--- src/rtl/numerator_request_arbiter.sv ---
// numerator_request_arbiter
// Front end of the clinic numerator. It synchronizes and edge-detects four raw
// push-buttons and holds each press as a pending request. A round-robin
// arbiter grants one pending request per cycle. Each grant is checked against
// a shadow occupancy count of its clinic: a legal grant becomes a single-cycle
// command (en, clinic, mode), and an illegal one is dropped with a reject pulse.
//
// Ports:
//   clk, rst_n        clock (rising edge), asynchronous active-low reset
//   btn_ticket0/1     raw patient ticket buttons for clinic 0/1
//   btn_call0/1       raw doctor call-next buttons for clinic 0/1
//   en                one-cycle command strobe
//   clinic            command target clinic, held while en=0
//   mode              1 = delete (call next), 0 = insert (ticket), held while en=0
//   reject            one-cycle pulse when a granted request was illegal
//   lost              one-cycle pulse when a press hit an already pending source
//   count0/1          shadow occupancy per clinic, 0..DEPTH
module numerator_request_arbiter #(
    parameter int DEPTH = 5
) (
    input  logic       clk,
    input  logic       rst_n,
    input  logic       btn_ticket0,
    input  logic       btn_ticket1,
    input  logic       btn_call0,
    input  logic       btn_call1,
    output logic       en,
    output logic       clinic,
    output logic       mode,
    output logic       reject,
    output logic       lost,
    output logic [3:0] count0,
    output logic [3:0] count1
);

    localparam logic [3:0] DEPTH_C = 4'(DEPTH);

    // Source index: bit 0 selects the clinic, bit 1 selects delete.
    logic [3:0] btn_raw;
    assign btn_raw = {btn_call1, btn_call0, btn_ticket1, btn_ticket0};

    logic [3:0]      s1_q, s2_q, s3_q;
    logic [3:0]      pend_q, pend_d;
    logic [1:0]      ptr_q, ptr_d;
    logic [1:0][3:0] cnt_q, cnt_d;
    logic            en_q, en_d;
    logic            clinic_q, clinic_d;
    logic            mode_q, mode_d;
    logic            reject_q, reject_d;
    logic            lost_q, lost_d;

    logic [3:0] press;
    logic       gnt_vld;
    logic [1:0] gnt_idx;
    logic [3:0] gnt_oh;
    logic       gnt_clinic;
    logic       gnt_del;
    logic [3:0] gnt_cnt;
    logic       legal;

    assign press = s2_q & ~s3_q;

    // Round-robin search. Walk from the farthest offset back to the pointer so
    // that the nearest pending source, starting at the pointer, wins.
    always_comb begin
        logic [1:0] idx;
        gnt_vld = 1'b0;
        gnt_idx = 2'd0;
        for (int k = 3; k >= 0; k--) begin
            idx = ptr_q + 2'(k);
            if (pend_q[idx]) begin
                gnt_vld = 1'b1;
                gnt_idx = idx;
            end
        end
    end

    assign gnt_clinic = gnt_idx[0];
    assign gnt_del    = gnt_idx[1];
    assign gnt_cnt    = cnt_q[gnt_clinic];
    assign legal      = gnt_del ? (gnt_cnt != 4'd0) : (gnt_cnt < DEPTH_C);
    assign gnt_oh     = gnt_vld ? (4'b0001 << gnt_idx) : 4'b0000;

    always_comb begin
        // A press on the source being granted this cycle re-arms its bit,
        // so it is kept rather than counted as lost.
        pend_d   = (pend_q & ~gnt_oh) | press;
        lost_d   = |(press & pend_q & ~gnt_oh);
        ptr_d    = gnt_vld ? gnt_idx + 2'd1 : ptr_q;
        en_d     = gnt_vld & legal;
        reject_d = gnt_vld & ~legal;
        clinic_d = clinic_q;
        mode_d   = mode_q;
        cnt_d    = cnt_q;
        if (gnt_vld && legal) begin
            clinic_d = gnt_clinic;
            mode_d   = gnt_del;
            cnt_d[gnt_clinic] = gnt_del ? gnt_cnt - 4'd1 : gnt_cnt + 4'd1;
        end
    end

    always_ff @(posedge clk or negedge rst_n) begin
        if (!rst_n) begin
            s1_q     <= '0;
            s2_q     <= '0;
            s3_q     <= '0;
            pend_q   <= '0;
            ptr_q    <= '0;
            cnt_q    <= '0;
            en_q     <= 1'b0;
            clinic_q <= 1'b0;
            mode_q   <= 1'b0;
            reject_q <= 1'b0;
            lost_q   <= 1'b0;
        end else begin
            s1_q     <= btn_raw;
            s2_q     <= s1_q;
            s3_q     <= s2_q;
            pend_q   <= pend_d;
            ptr_q    <= ptr_d;
            cnt_q    <= cnt_d;
            en_q     <= en_d;
            clinic_q <= clinic_d;
            mode_q   <= mode_d;
            reject_q <= reject_d;
            lost_q   <= lost_d;
        end
    end

    assign en     = en_q;
    assign clinic = clinic_q;
    assign mode   = mode_q;
    assign reject = reject_q;
    assign lost   = lost_q;
    assign count0 = cnt_q[0];
    assign count1 = cnt_q[1];

endmodule

--- config.mk ---
export PLATFORM = ihp-sg13g2
export DESIGN_NAME = numerator_request_arbiter
export DESIGN_NICKNAME = d
export VERILOG_FILES = /design/src/rtl/numerator_request_arbiter.sv
export SDC_FILE = /design/constraint.sdc
export NUM_CORES = 1
export LEC_CHECK = 0
export BUFFER_PORTS_ARGS = -buffer_cell sg13g2_buf_2
export CORE_UTILIZATION = 50
export CTS_CLUSTER_SIZE = 6
export DETAILED_ROUTE_END_ITERATION = 8
export PLACE_DENSITY = 0.81
export SLEW_MARGIN = 0
export SYNTH_ARGS = -nofsm -noshare
export SYNTH_HDL_FRONTEND = slang
export SYNTH_SLANG_ARGS = --single-unit
--- constraint.sdc ---
create_clock -name clk -period 3 [get_ports clk]
set_input_delay 0.15 -clock clk [delete_from_list [all_inputs] [get_ports clk]]
set_output_delay 0.15 -clock clk [all_outputs]
set_load 0.01 [all_outputs]
==> results of run 1 <==
==> critical path: cells and delay by family (launching register included) <==
family                    cells  cell delay [ns]
AOI/OAI and AO/OA             1             0.35
and+or+nand+nor               4             0.77
xor gates and xnor gates      1             0.13
DFF                           1             0.27
==> state kept, by name, summed over array words and instances, names as in the netlist <==
register	count
en	1
pend_q	4
ptr_q	2
reject	1
s3_q	4
count1	4
lost	1
s2_q	4
s1_q	4
mode	1
count0	4
clinic	1
==> Yosys cell counts <==
cell type	instances
and2_1	6
buf_16	1
nand3_1	4
mux2_2	2
or3_1	1
or2_2	1
mux4_1	1
nor3_1	8
or3_2	1
nor4_1	1
mux2_1	2
xnor2_1	4
buf_1	1
nor2b_1	5
a21o_1	2
nor2_2	1
xor2_1	4
a21oi_1	7
a221oi_1	1
dfrbpq_1	31
nand2b_1	10
nor2b_2	1
nand2_1	7
o21ai_1	12
inv_1	7
a22oi_1	3
nor2_1	3
and3_1	1
==> routing by layer <==
metal / vias to the layer above / GRT usage, %
Metal5: - / 0
Metal4: 2 / 0
Metal3: 33 / 7.287
Metal2: 482 / 17.50
Metal1: 535 / -
==> metrics by stage <==
step	hold slack, ns	instances
6_report	0.01985	163
5_1_grt	0.0003583	163
4_1_cts	0.01123	160
3_5_place_dp	0.1842	150
3_3_place_gp	0.1841	150
2_1_floorplan	0.1822	128
==> cell type report <==
| type | instances | area, um^2 | area share (%) |
|---|---|---|---|
| inverters | 7 | 38.10 | 1.322 |
| multi-input cells | 88 | 932.6 | 32.37 |
| repair buffers | 27 | 255.8 | 8.879 |
| flip-flops and latches | 31 | 1519 | 52.71 |
| clock inverters | 1 | 5.443 | 0.1889 |
| clock buffers | 9 | 130.6 | 4.534 |
==> cells by family (layout without fill, tap and decap cells) <==
kind of cell | count (synthesis) | after routing | synth area share, %
buf+inv | 9 | 44 | 3.569
xor+xnor | 8 | 8 | 4.568
flops | 31 | 31 | 59.75
mux | 5 | 5 | 4.497
simple gates | 50 | 50 | 17.99
compound gates | 25 | 25 | 9.632
==> final timing paths <==
| kind | to | startpoint | slack, ns | cells past startpoint |
|---|---|---|---|---|
| hold reg to reg | s2_q[0] | s1_q[0] | 0.19 | 0 |
| min in group asynchronous | count0[3] | rst_n | 0.13 | 1 |
| max in group asynchronous | s3_q[2] | rst_n | 2.34 | 3 |
| hold / removal | s1_q[2] | btn_call0 | 0.02 | 1 |
| setup / recovery | count1[1] | pend_q[0] | 1.36 | 6 |
| setup reg to reg | count1[1] | pend_q[0] | 1.36 | 6 |
==> what timing repair did <==
| action | in CTS | in global routing |
|---|---|---|
| endpoints found under the setup margin | 0 | 0 |
| resized for setup | 0 | 0 |
| endpoints found under the hold margin | 0 | 3 |
| setup buffers | 0 | 0 |
| hold buffers | 0 | 3 |
==> run_results.csv, run 1 <==
group,metric,value,unit
finish,final_cell_area,2881,um^2
critical_path,critPathMaxFanout,8,
critical_path,slowest_delay,0.35,ns
grt,grt_max_degree,9,
grt,grt_pass1_wl,6.746,mm
finish,drive_above_1_share,20.25,%
finish,antennaDiodeCount,0,
timing,setup_violations,0,
routing,drt_first_pass_iters,4,
timing,fin_setup_tns,0,ns
floorplanning,die_area,11300,um^2
timing,drv_fanout,0,
floorplanning,io_pins,19,
timing,rsz0062_at_grt,"no",
logic_synthesis,ys_seq_area_share,59.75,%
critical_path,cp_slowest_cell,"a221oi_1",
place,port_buffers,18,
finish,layout_common_cells,"dfrbpq_1, buf_2, o21ai_1, nand2b_1, buf_4",
timing,clock_skew,0.004151,ns
critical_path,path_cells,"nand2_1 > a221oi_1 > or3_2 > nand3_1 > nor3_1 > xor2_1",
cts,cts_tree,"done",
logic_synthesis,synthesis.area,2542,um^2
place,dpl-instance-area,2696,um^2
finish,area_growth,13.35,%
cts,clk_pin_slew,0.04,ns
logic_synthesis,synth_area_leaders,"dfrbpq_1, o21ai_1, nand2b_1",
routing,ant_nets,0,
floorplanning,tapCellCount,0,
cts,htree_levels,3,
logic_synthesis,netlist.area_leader.share,59.75,%
floorplanning,fp-row-count,18,
place,place.gp.congestion,0.4804,
timing,worst_pin_slew,0.3892,ns
routing,wl_per_cell,25.80,um
critical_path,crit_type,"flop to flop",
cts,cts_buffer_depth,2,
run_status,status,"complete, no violations",
place,pre_cts_ws,1.374,ns
min_path,hold_class,"input port to flop",
logic_synthesis,synth.distinct_cells,28,
finish,final_common_cell,"dfrbpq_1",
logic_synthesis,syn_nets,134,
critical_path,worstPathArrival,1.73,ns
timing,hold_viol,0,
logic_synthesis,yosys_register_bits,31,
routing,routed-wl-metal4,158,um
logic_synthesis,yosys_warnings,1,
finish,nets,170,
routing,viasPerCell,6.454,
cts,cts_buffers,9,
grt,grt_overflow,0,
run,drv_cap,0,
finish,final_util,59.61,%
grt,antenna_found_initial,0,
place,hpwl,3.087,mm
timing,max_freq,0.6105,GHz
floorplanning,start_util,52.59,%
routing,top_layer,"Metal5",
logic_synthesis,synth_area_leader_cell,"dfrbpq_1",
cts,clockRootBuffer,"buf_4",
floorplanning,die_height,106.3,um
cts,clock-sinks,31,
critical_path,crit_required,3.10,ns
critical_path,end_kind,"flop",
timing,min_period_over_period,54.60,%
routing,drc,0,
grt,first_global_vias,1034,
routing,vias,1052,
routing,drtIter0Drc,99,
floorplanning,die_x,106.3,um
timing,post-route-min-period,1.638,ns
critical_path,start_kind,"flop",
grt,grt_usage,5.875,%
timing,relSlewSlack,84.48,%
routing,wl_metal3,1.553,mm
logic_synthesis,syn_inst,128,
routing,wl_metal2,2.493,mm
finish,fillCellCount,238,
floorplanning,core,4834,um^2
logic_synthesis,synth.avg_cell_area,19.86,um^2
timing,slew_viol_final,0,
routing,wirelength,4.206,mm
timing,setup_slack,1.362,ns
cts,clock_latency,0.22,ns
Power of run 1 is left out: the tool's default activity adds up to more than one toggle a clock period on the data nets, which glitch-free logic cannot reach.
==> inputs of run 2 (changes only) <==
==> constraint.sdc (replaced) <==
create_clock -name clk -period 1.7 [get_ports clk]
set_input_delay 0.085 -clock clk [delete_from_list [all_inputs] [get_ports clk]]
set_output_delay 0.085 -clock clk [all_outputs]
set_load 0.01 [all_outputs]
==> run 2 against run 1 <==
Net effect: non-clock buffer count rose by 2; core utilization up 0.49 points; sequential share of layout area is 0.43 points lower; critical path depth is the same; die area unchanged; hold slack improved by 0.077 ns.
==> run_results.csv, run 2 (same netlist as run 1, synthesis figures left out) <==
group,metric,value,unit
finish,instances_no_fill,165,
timing,drv_fanout,0,
routing,drtIter0Drc,146,
critical_path,path_cells,"nand2_1 > a221oi_1 > or3_2 > nand3_1 > nor3_1 > xor2_1",
power_and_ir_drop,p_clk_share,12.3,%
routing,ant_nets,0,
cts,cts_buffers,9,
finish,area_growth,14.28,%
place,pre_cts_ws,0.1838,ns
critical_path,slowest_delay,0.31,ns
finish,layout_common_cells,"dfrbpq_1, buf_2, o21ai_1, nand2b_1, buf_4",
grt,antenna_found_initial,0,
floorplanning,core,4834,um^2
power_and_ir_drop,vdd_drop_max,10200,uV
critical_path,worstPathArrival,1.62,ns
power_and_ir_drop,switching_share,30.46,%
routing,drt_first_pass_iters,5,
routing,viasPerCell,6.497,
cts,post_cts_resized,0,
critical_path,cp_slowest_cell,"a221oi_1",
routing,drc,0,
critical_path,end_kind,"flop",
finish,antennaDiodeCount,0,
critical_path,start_kind,"flop",
power_and_ir_drop,p_sw,889.8,uW
finish,nets,172,
grt,grt_usage,5.593,%
critical_path,r2r-start,"pend_q[0]",
finish,fillCellCount,235,
power_and_ir_drop,intPower,2.031,mW
critical_path,timing.rr.end,"count1[1]",
grt,grt_pass1_wl,6.580,mm
timing,post-route-min-period,1.539,ns
cts,clock-sinks,31,
power_and_ir_drop,power_frac_seq,50.8,%
cts,clockRootBuffer,"buf_4",
place,dp.cells,151,
cts,cts_tree,"done",
timing,worst_pin_slew,0.3493,ns
run_status,status,"complete, no violations",
timing,min_period_over_period,90.54,%
routing,wl_metal2,2.244,mm
power_and_ir_drop,power_density,1006,nW/um^2
finish,drive_above_1_share,20.00,%
floorplanning,io_pins,19,
cts,postCtsSetupRepairBufs,0,
critical_path,ff2ff_setup_slack,0.16,ns
floorplanning,fp-row-count,18,
timing,relSlewSlack,86.07,%
critical_path,critPathMaxFanout,8,
routing,wirelength,4.142,mm
cts,clk_pin_slew,0.04,ns
routing,routed-wl-metal4,255,um
place,port_buffers,18,
timing,max_freq,0.6497,GHz
timing,setup_slack,0.1609,ns
finish,final_util,60.10,%
timing,hold_viol,0,
critical_path,worstRegToRegCells,6,
power_and_ir_drop,total_leakage_power,141.6,nW
place,place.gp.congestion,0.4893,
power_and_ir_drop,comb_power_share,36.9,%
floorplanning,die_height,106.3,um
routing,wl_per_cell,25.10,um
routing,vias,1072,
finish,final_common_cell,"dfrbpq_1",
timing,fin_setup_tns,0,ns
grt,grt_max_degree,9,
timing,setup_violations,0,
place,hpwl,3.009,mm
cts,cts_buffer_depth,2,
floorplanning,tapCellCount,0,
routing,wl_metal3,1.633,mm
floorplanning,start_util,52.59,%
timing,rsz0062_at_grt,"no",
timing,clock_skew,0.006669,ns
min_path,hold_class,"input port to async pin",
cts,clock_latency,0.21,ns
grt,first_global_vias,1009,
run,drv_cap,0,
critical_path,crit_type,"flop to flop",
grt,grt_overflow,0,
floorplanning,die_area,11300,um^2
critical_path,crit_required,1.78,ns
timing,slew_viol_final,0,
cts,htree_levels,3,
floorplanning,die_x,106.3,um
==> run 2: changes by cell type in the layout (fill, tap and decap cells not counted) <==
cell	previous run	this run
dlygate4sd3_1	3	4
buf_1	6	7
==> run 2: layout make-up <==
cell class                      instances  area, um^2  share of cell area [%]
Timing Repair Buffer                   29       279.4                   9.619
Inverter                                7       38.10                   1.312
Clock buffer                            9       130.6                   4.497
Clock inverter                          1       5.443                  0.1874
Sequential cell                        31        1519                   52.28
Multi-Input combinational cell         88       932.6                   32.10
==> run 2: per-stage QoR <==
| step | cell area [um^2] | hold WS [ns] | power [mW] |
|---|---|---|---|
| final | 2905 | 0.09695 | 2.921 |
| after global routing | 2905 | 0.09199 | 3.086 |
| after CTS | 2905 | 0.09450 | 2.919 |
| after detailed placement | 2703 | 0.1761 | 2.546 |
| after global placement | 2703 | 0.1758 | 2.504 |
| after floorplan | 2542 | 0.1172 | 2.278 |
==> run 2: critical path, delay by kind of cell, from the launching register on <==
kind	cells	cell delay, ns
and+or+nand+nor	4	0.71
DFF	1	0.26
xor gates and xnor gates	1	0.13
AOI/OAI and AO/OA	1	0.31
==> run 2: layer usage <==
metal,GRT usage (%),part of all wire [%],vias up
Metal1,-,-,538
Metal2,15.54,54,488
Metal3,7.781,39,44
Metal4,0,6.2,2
Metal5,0,0.24,-
==> run 2: worst max-delay path by stage <==
stage,from,to,slack [ns],cells after the start
final,pend_q[0],count1[1],0.16,6
after CTS,ptr_q[1],count1[1],0.18,6
after global placement,ptr_q[1],count1[1],0.29,6
after detailed placement,ptr_q[1],count1[1],0.18,6
after global routing,ptr_q[1],count1[1],0.02,6
after floorplan,ptr_q[1],count1[1],0.37,6
==> run 2: power by group through the flow <==
stage,Clock (mW),Combinational [mW],Sequential [mW]
3_3_place_gp,0,1.03,1.47
2_1_floorplan,0,0.799,1.48
5_1_grt,0.392,1.19,1.51
6_report,0.360,1.08,1.48
4_1_cts,0.368,1.07,1.48
3_5_place_dp,0,1.05,1.49
==> run 2: timing repair <==
item | CTS | global route
hold endpoints to repair | 4 | 0
setup endpoints to repair | 0 | 0
hold buffers | 4 | 0
No activity file was read; power rests on OpenSTA's default activity.
==> inputs of run 3 (changes only) <==
--- a/config.mk
+++ b/config.mk
@@ -6,10 +6,11 @@
 export NUM_CORES = 1
 export LEC_CHECK = 0
 export BUFFER_PORTS_ARGS = -buffer_cell sg13g2_buf_2
-export CORE_UTILIZATION = 50
+export CORE_UTILIZATION = 56
 export CTS_CLUSTER_SIZE = 6
 export DETAILED_ROUTE_END_ITERATION = 8
-export PLACE_DENSITY = 0.81
+export PLACE_DENSITY = 0.88
+export RECOVER_POWER = 50
 export SLEW_MARGIN = 0
 export SYNTH_ARGS = -nofsm -noshare
 export SYNTH_HDL_FRONTEND = slang
==> run 3 against run 2 <==
Net effect: die area fell by 7.2%; wire length fell by 7.3%; maximum frequency fell by 0.96%; sequential cell count did not move; non-clock buffer count did not move; cell area fell by 1.9%; core utilization rose by 6.4 points; via count fell by 2.0%; sequential share of layout area rose by 1.0 points; critical path type unchanged.
==> run_results.csv, run 3 (same netlist as run 1, synthesis figures left out) <==
group,metric,value,unit
timing,setup_violations,0,
grt,grt_pass1_wl,6.436,mm
cts,postCtsSetupRepairBufs,0,
place,place.gp.congestion,0.4937,
finish,antennaDiodeCount,0,
floorplanning,die_area,10480,um^2
routing,wl_per_cell,23.27,um
critical_path,path_cells,"nand2_1 > a221oi_1 > or3_2 > nand3_1 > o21ai_1 > mux2_1",
timing,setup_slack,0.1460,ns
min_path,hold_class,"input port to async pin",
finish,drive_above_1_share,18.18,%
critical_path,end_kind,"flop",
timing,worst_pin_slew,0.3545,ns
critical_path,slowest_delay,0.32,ns
timing,relSlewSlack,85.86,%
grt,grt_overflow,0,
cts,clock-sinks,31,
routing,drc,0,
finish,multiInputGateArea,932.6,um^2
cts,cts_tree,"done",
floorplanning,io_pins,19,
routing,ant_nets,0,
grt,antenna_found_initial,0,
place,pre_cts_ws,0.2016,ns
timing,min_period_over_period,91.41,%
finish,fillCellCount,201,
run,drv_cap,0,
run_status,status,"complete, no violations",
routing,vias,1051,
floorplanning,core,4287,um^2
timing,clock_skew,0.004663,ns
timing,hold_viol,0,
routing,viasPerCell,6.370,
routing,drt_first_pass_iters,4,
routing,wirelength,3.839,mm
critical_path,cp_slowest_cell,"a221oi_1",
critical_path,critPathMaxFanout,8,
finish,area_growth,12.13,%
grt,first_global_vias,1066,
critical_path,crit_buf_inv,0,
cts,cts_buffers,9,
timing,drv_fanout,0,
critical_path,worstPathArrival,1.66,ns
floorplanning,die_height,102.4,um
finish,final_util,66.48,%
cts,clock_latency,0.22,ns
grt,grt_usage,5.673,%
timing,fin_setup_tns,0,ns
floorplanning,die_x,102.4,um
critical_path,crit_family,"simple AND/OR/NAND/NOR gates",
critical_path,crit_required,1.80,ns
cts,clk_pin_slew,0.05,ns
critical_path,crit_type,"flop to flop",
grt,grt_max_degree,9,
finish,final_common_cell,"dfrbpq_1",
timing,max_freq,0.6435,GHz
finish,nets,172,
floorplanning,tapCellCount,0,
timing,rsz0062_at_grt,"no",
timing,post-route-min-period,1.554,ns
floorplanning,start_util,59.29,%
routing,drtIter0Drc,124,
critical_path,start_kind,"flop",
cts,htree_levels,3,
cts,cts_buffer_depth,2,
cts,clockRootBuffer,"buf_2",
floorplanning,fp-row-count,17,
timing,slew_viol_final,0,
finish,final-seq-area,1519,um^2
finish,layout_common_cells,"dfrbpq_1, buf_2, o21ai_1, nand2b_1, buf_1",
place,port_buffers,18,
place,hpwl,2.911,mm
## run 3: cell count changes in the layout (fill, tap and decap cells not counted)
cell / delta
buf_2: +6
buf_4: -9
buf_1: +3
## run 3: cell type report
class / count / share of cell area [%]
clock buffers: 9 / 2.864
multi-input cells: 88 / 32.72
inverters: 7 / 1.337
repair buffers: 29 / 9.612
flip-flops and latches: 31 / 53.28
clock inverters: 1 / 0.1910
## run 3: worst paths after layout
path                            from         to  slack [ns]  cells after the start
setup / recovery           pend_q[0]       mode        0.15                      6
hold / removal                 rst_n  count0[2]        0.14                      1
setup reg to reg           pend_q[0]       mode        0.15                      6
hold reg to reg              s1_q[0]    s2_q[0]        0.19                      0
max in group asynchronous      rst_n    s3_q[2]        1.04                      3
min in group clk             s1_q[0]    s2_q[0]        0.19                      0
## run 3: timing repair
item	CTS	global route
hold buffers	4	0
hold endpoints to repair	4	0
gates resized for setup	0	0
## run 3: per-stage QoR
step,std cells,hold slack [ns],cell area (um^2)
2_1_floorplan,128,0.1172,2542
3_3_place_gp,151,0.1756,2703
3_5_place_dp,151,0.1759,2703
4_1_cts,165,0.07589,2856
5_1_grt,165,0.1142,2850
6_report,165,0.1399,2850
## run 3: metal layers
layer   vias up  wire, um  track usage [%]
Metal3       35      1566            8.119
Metal4        0       199                0
Metal5        -         0                0
Metal2      479      2073            15.61
Metal1      537         -                -
Power of run 3 is left out for the same reason.
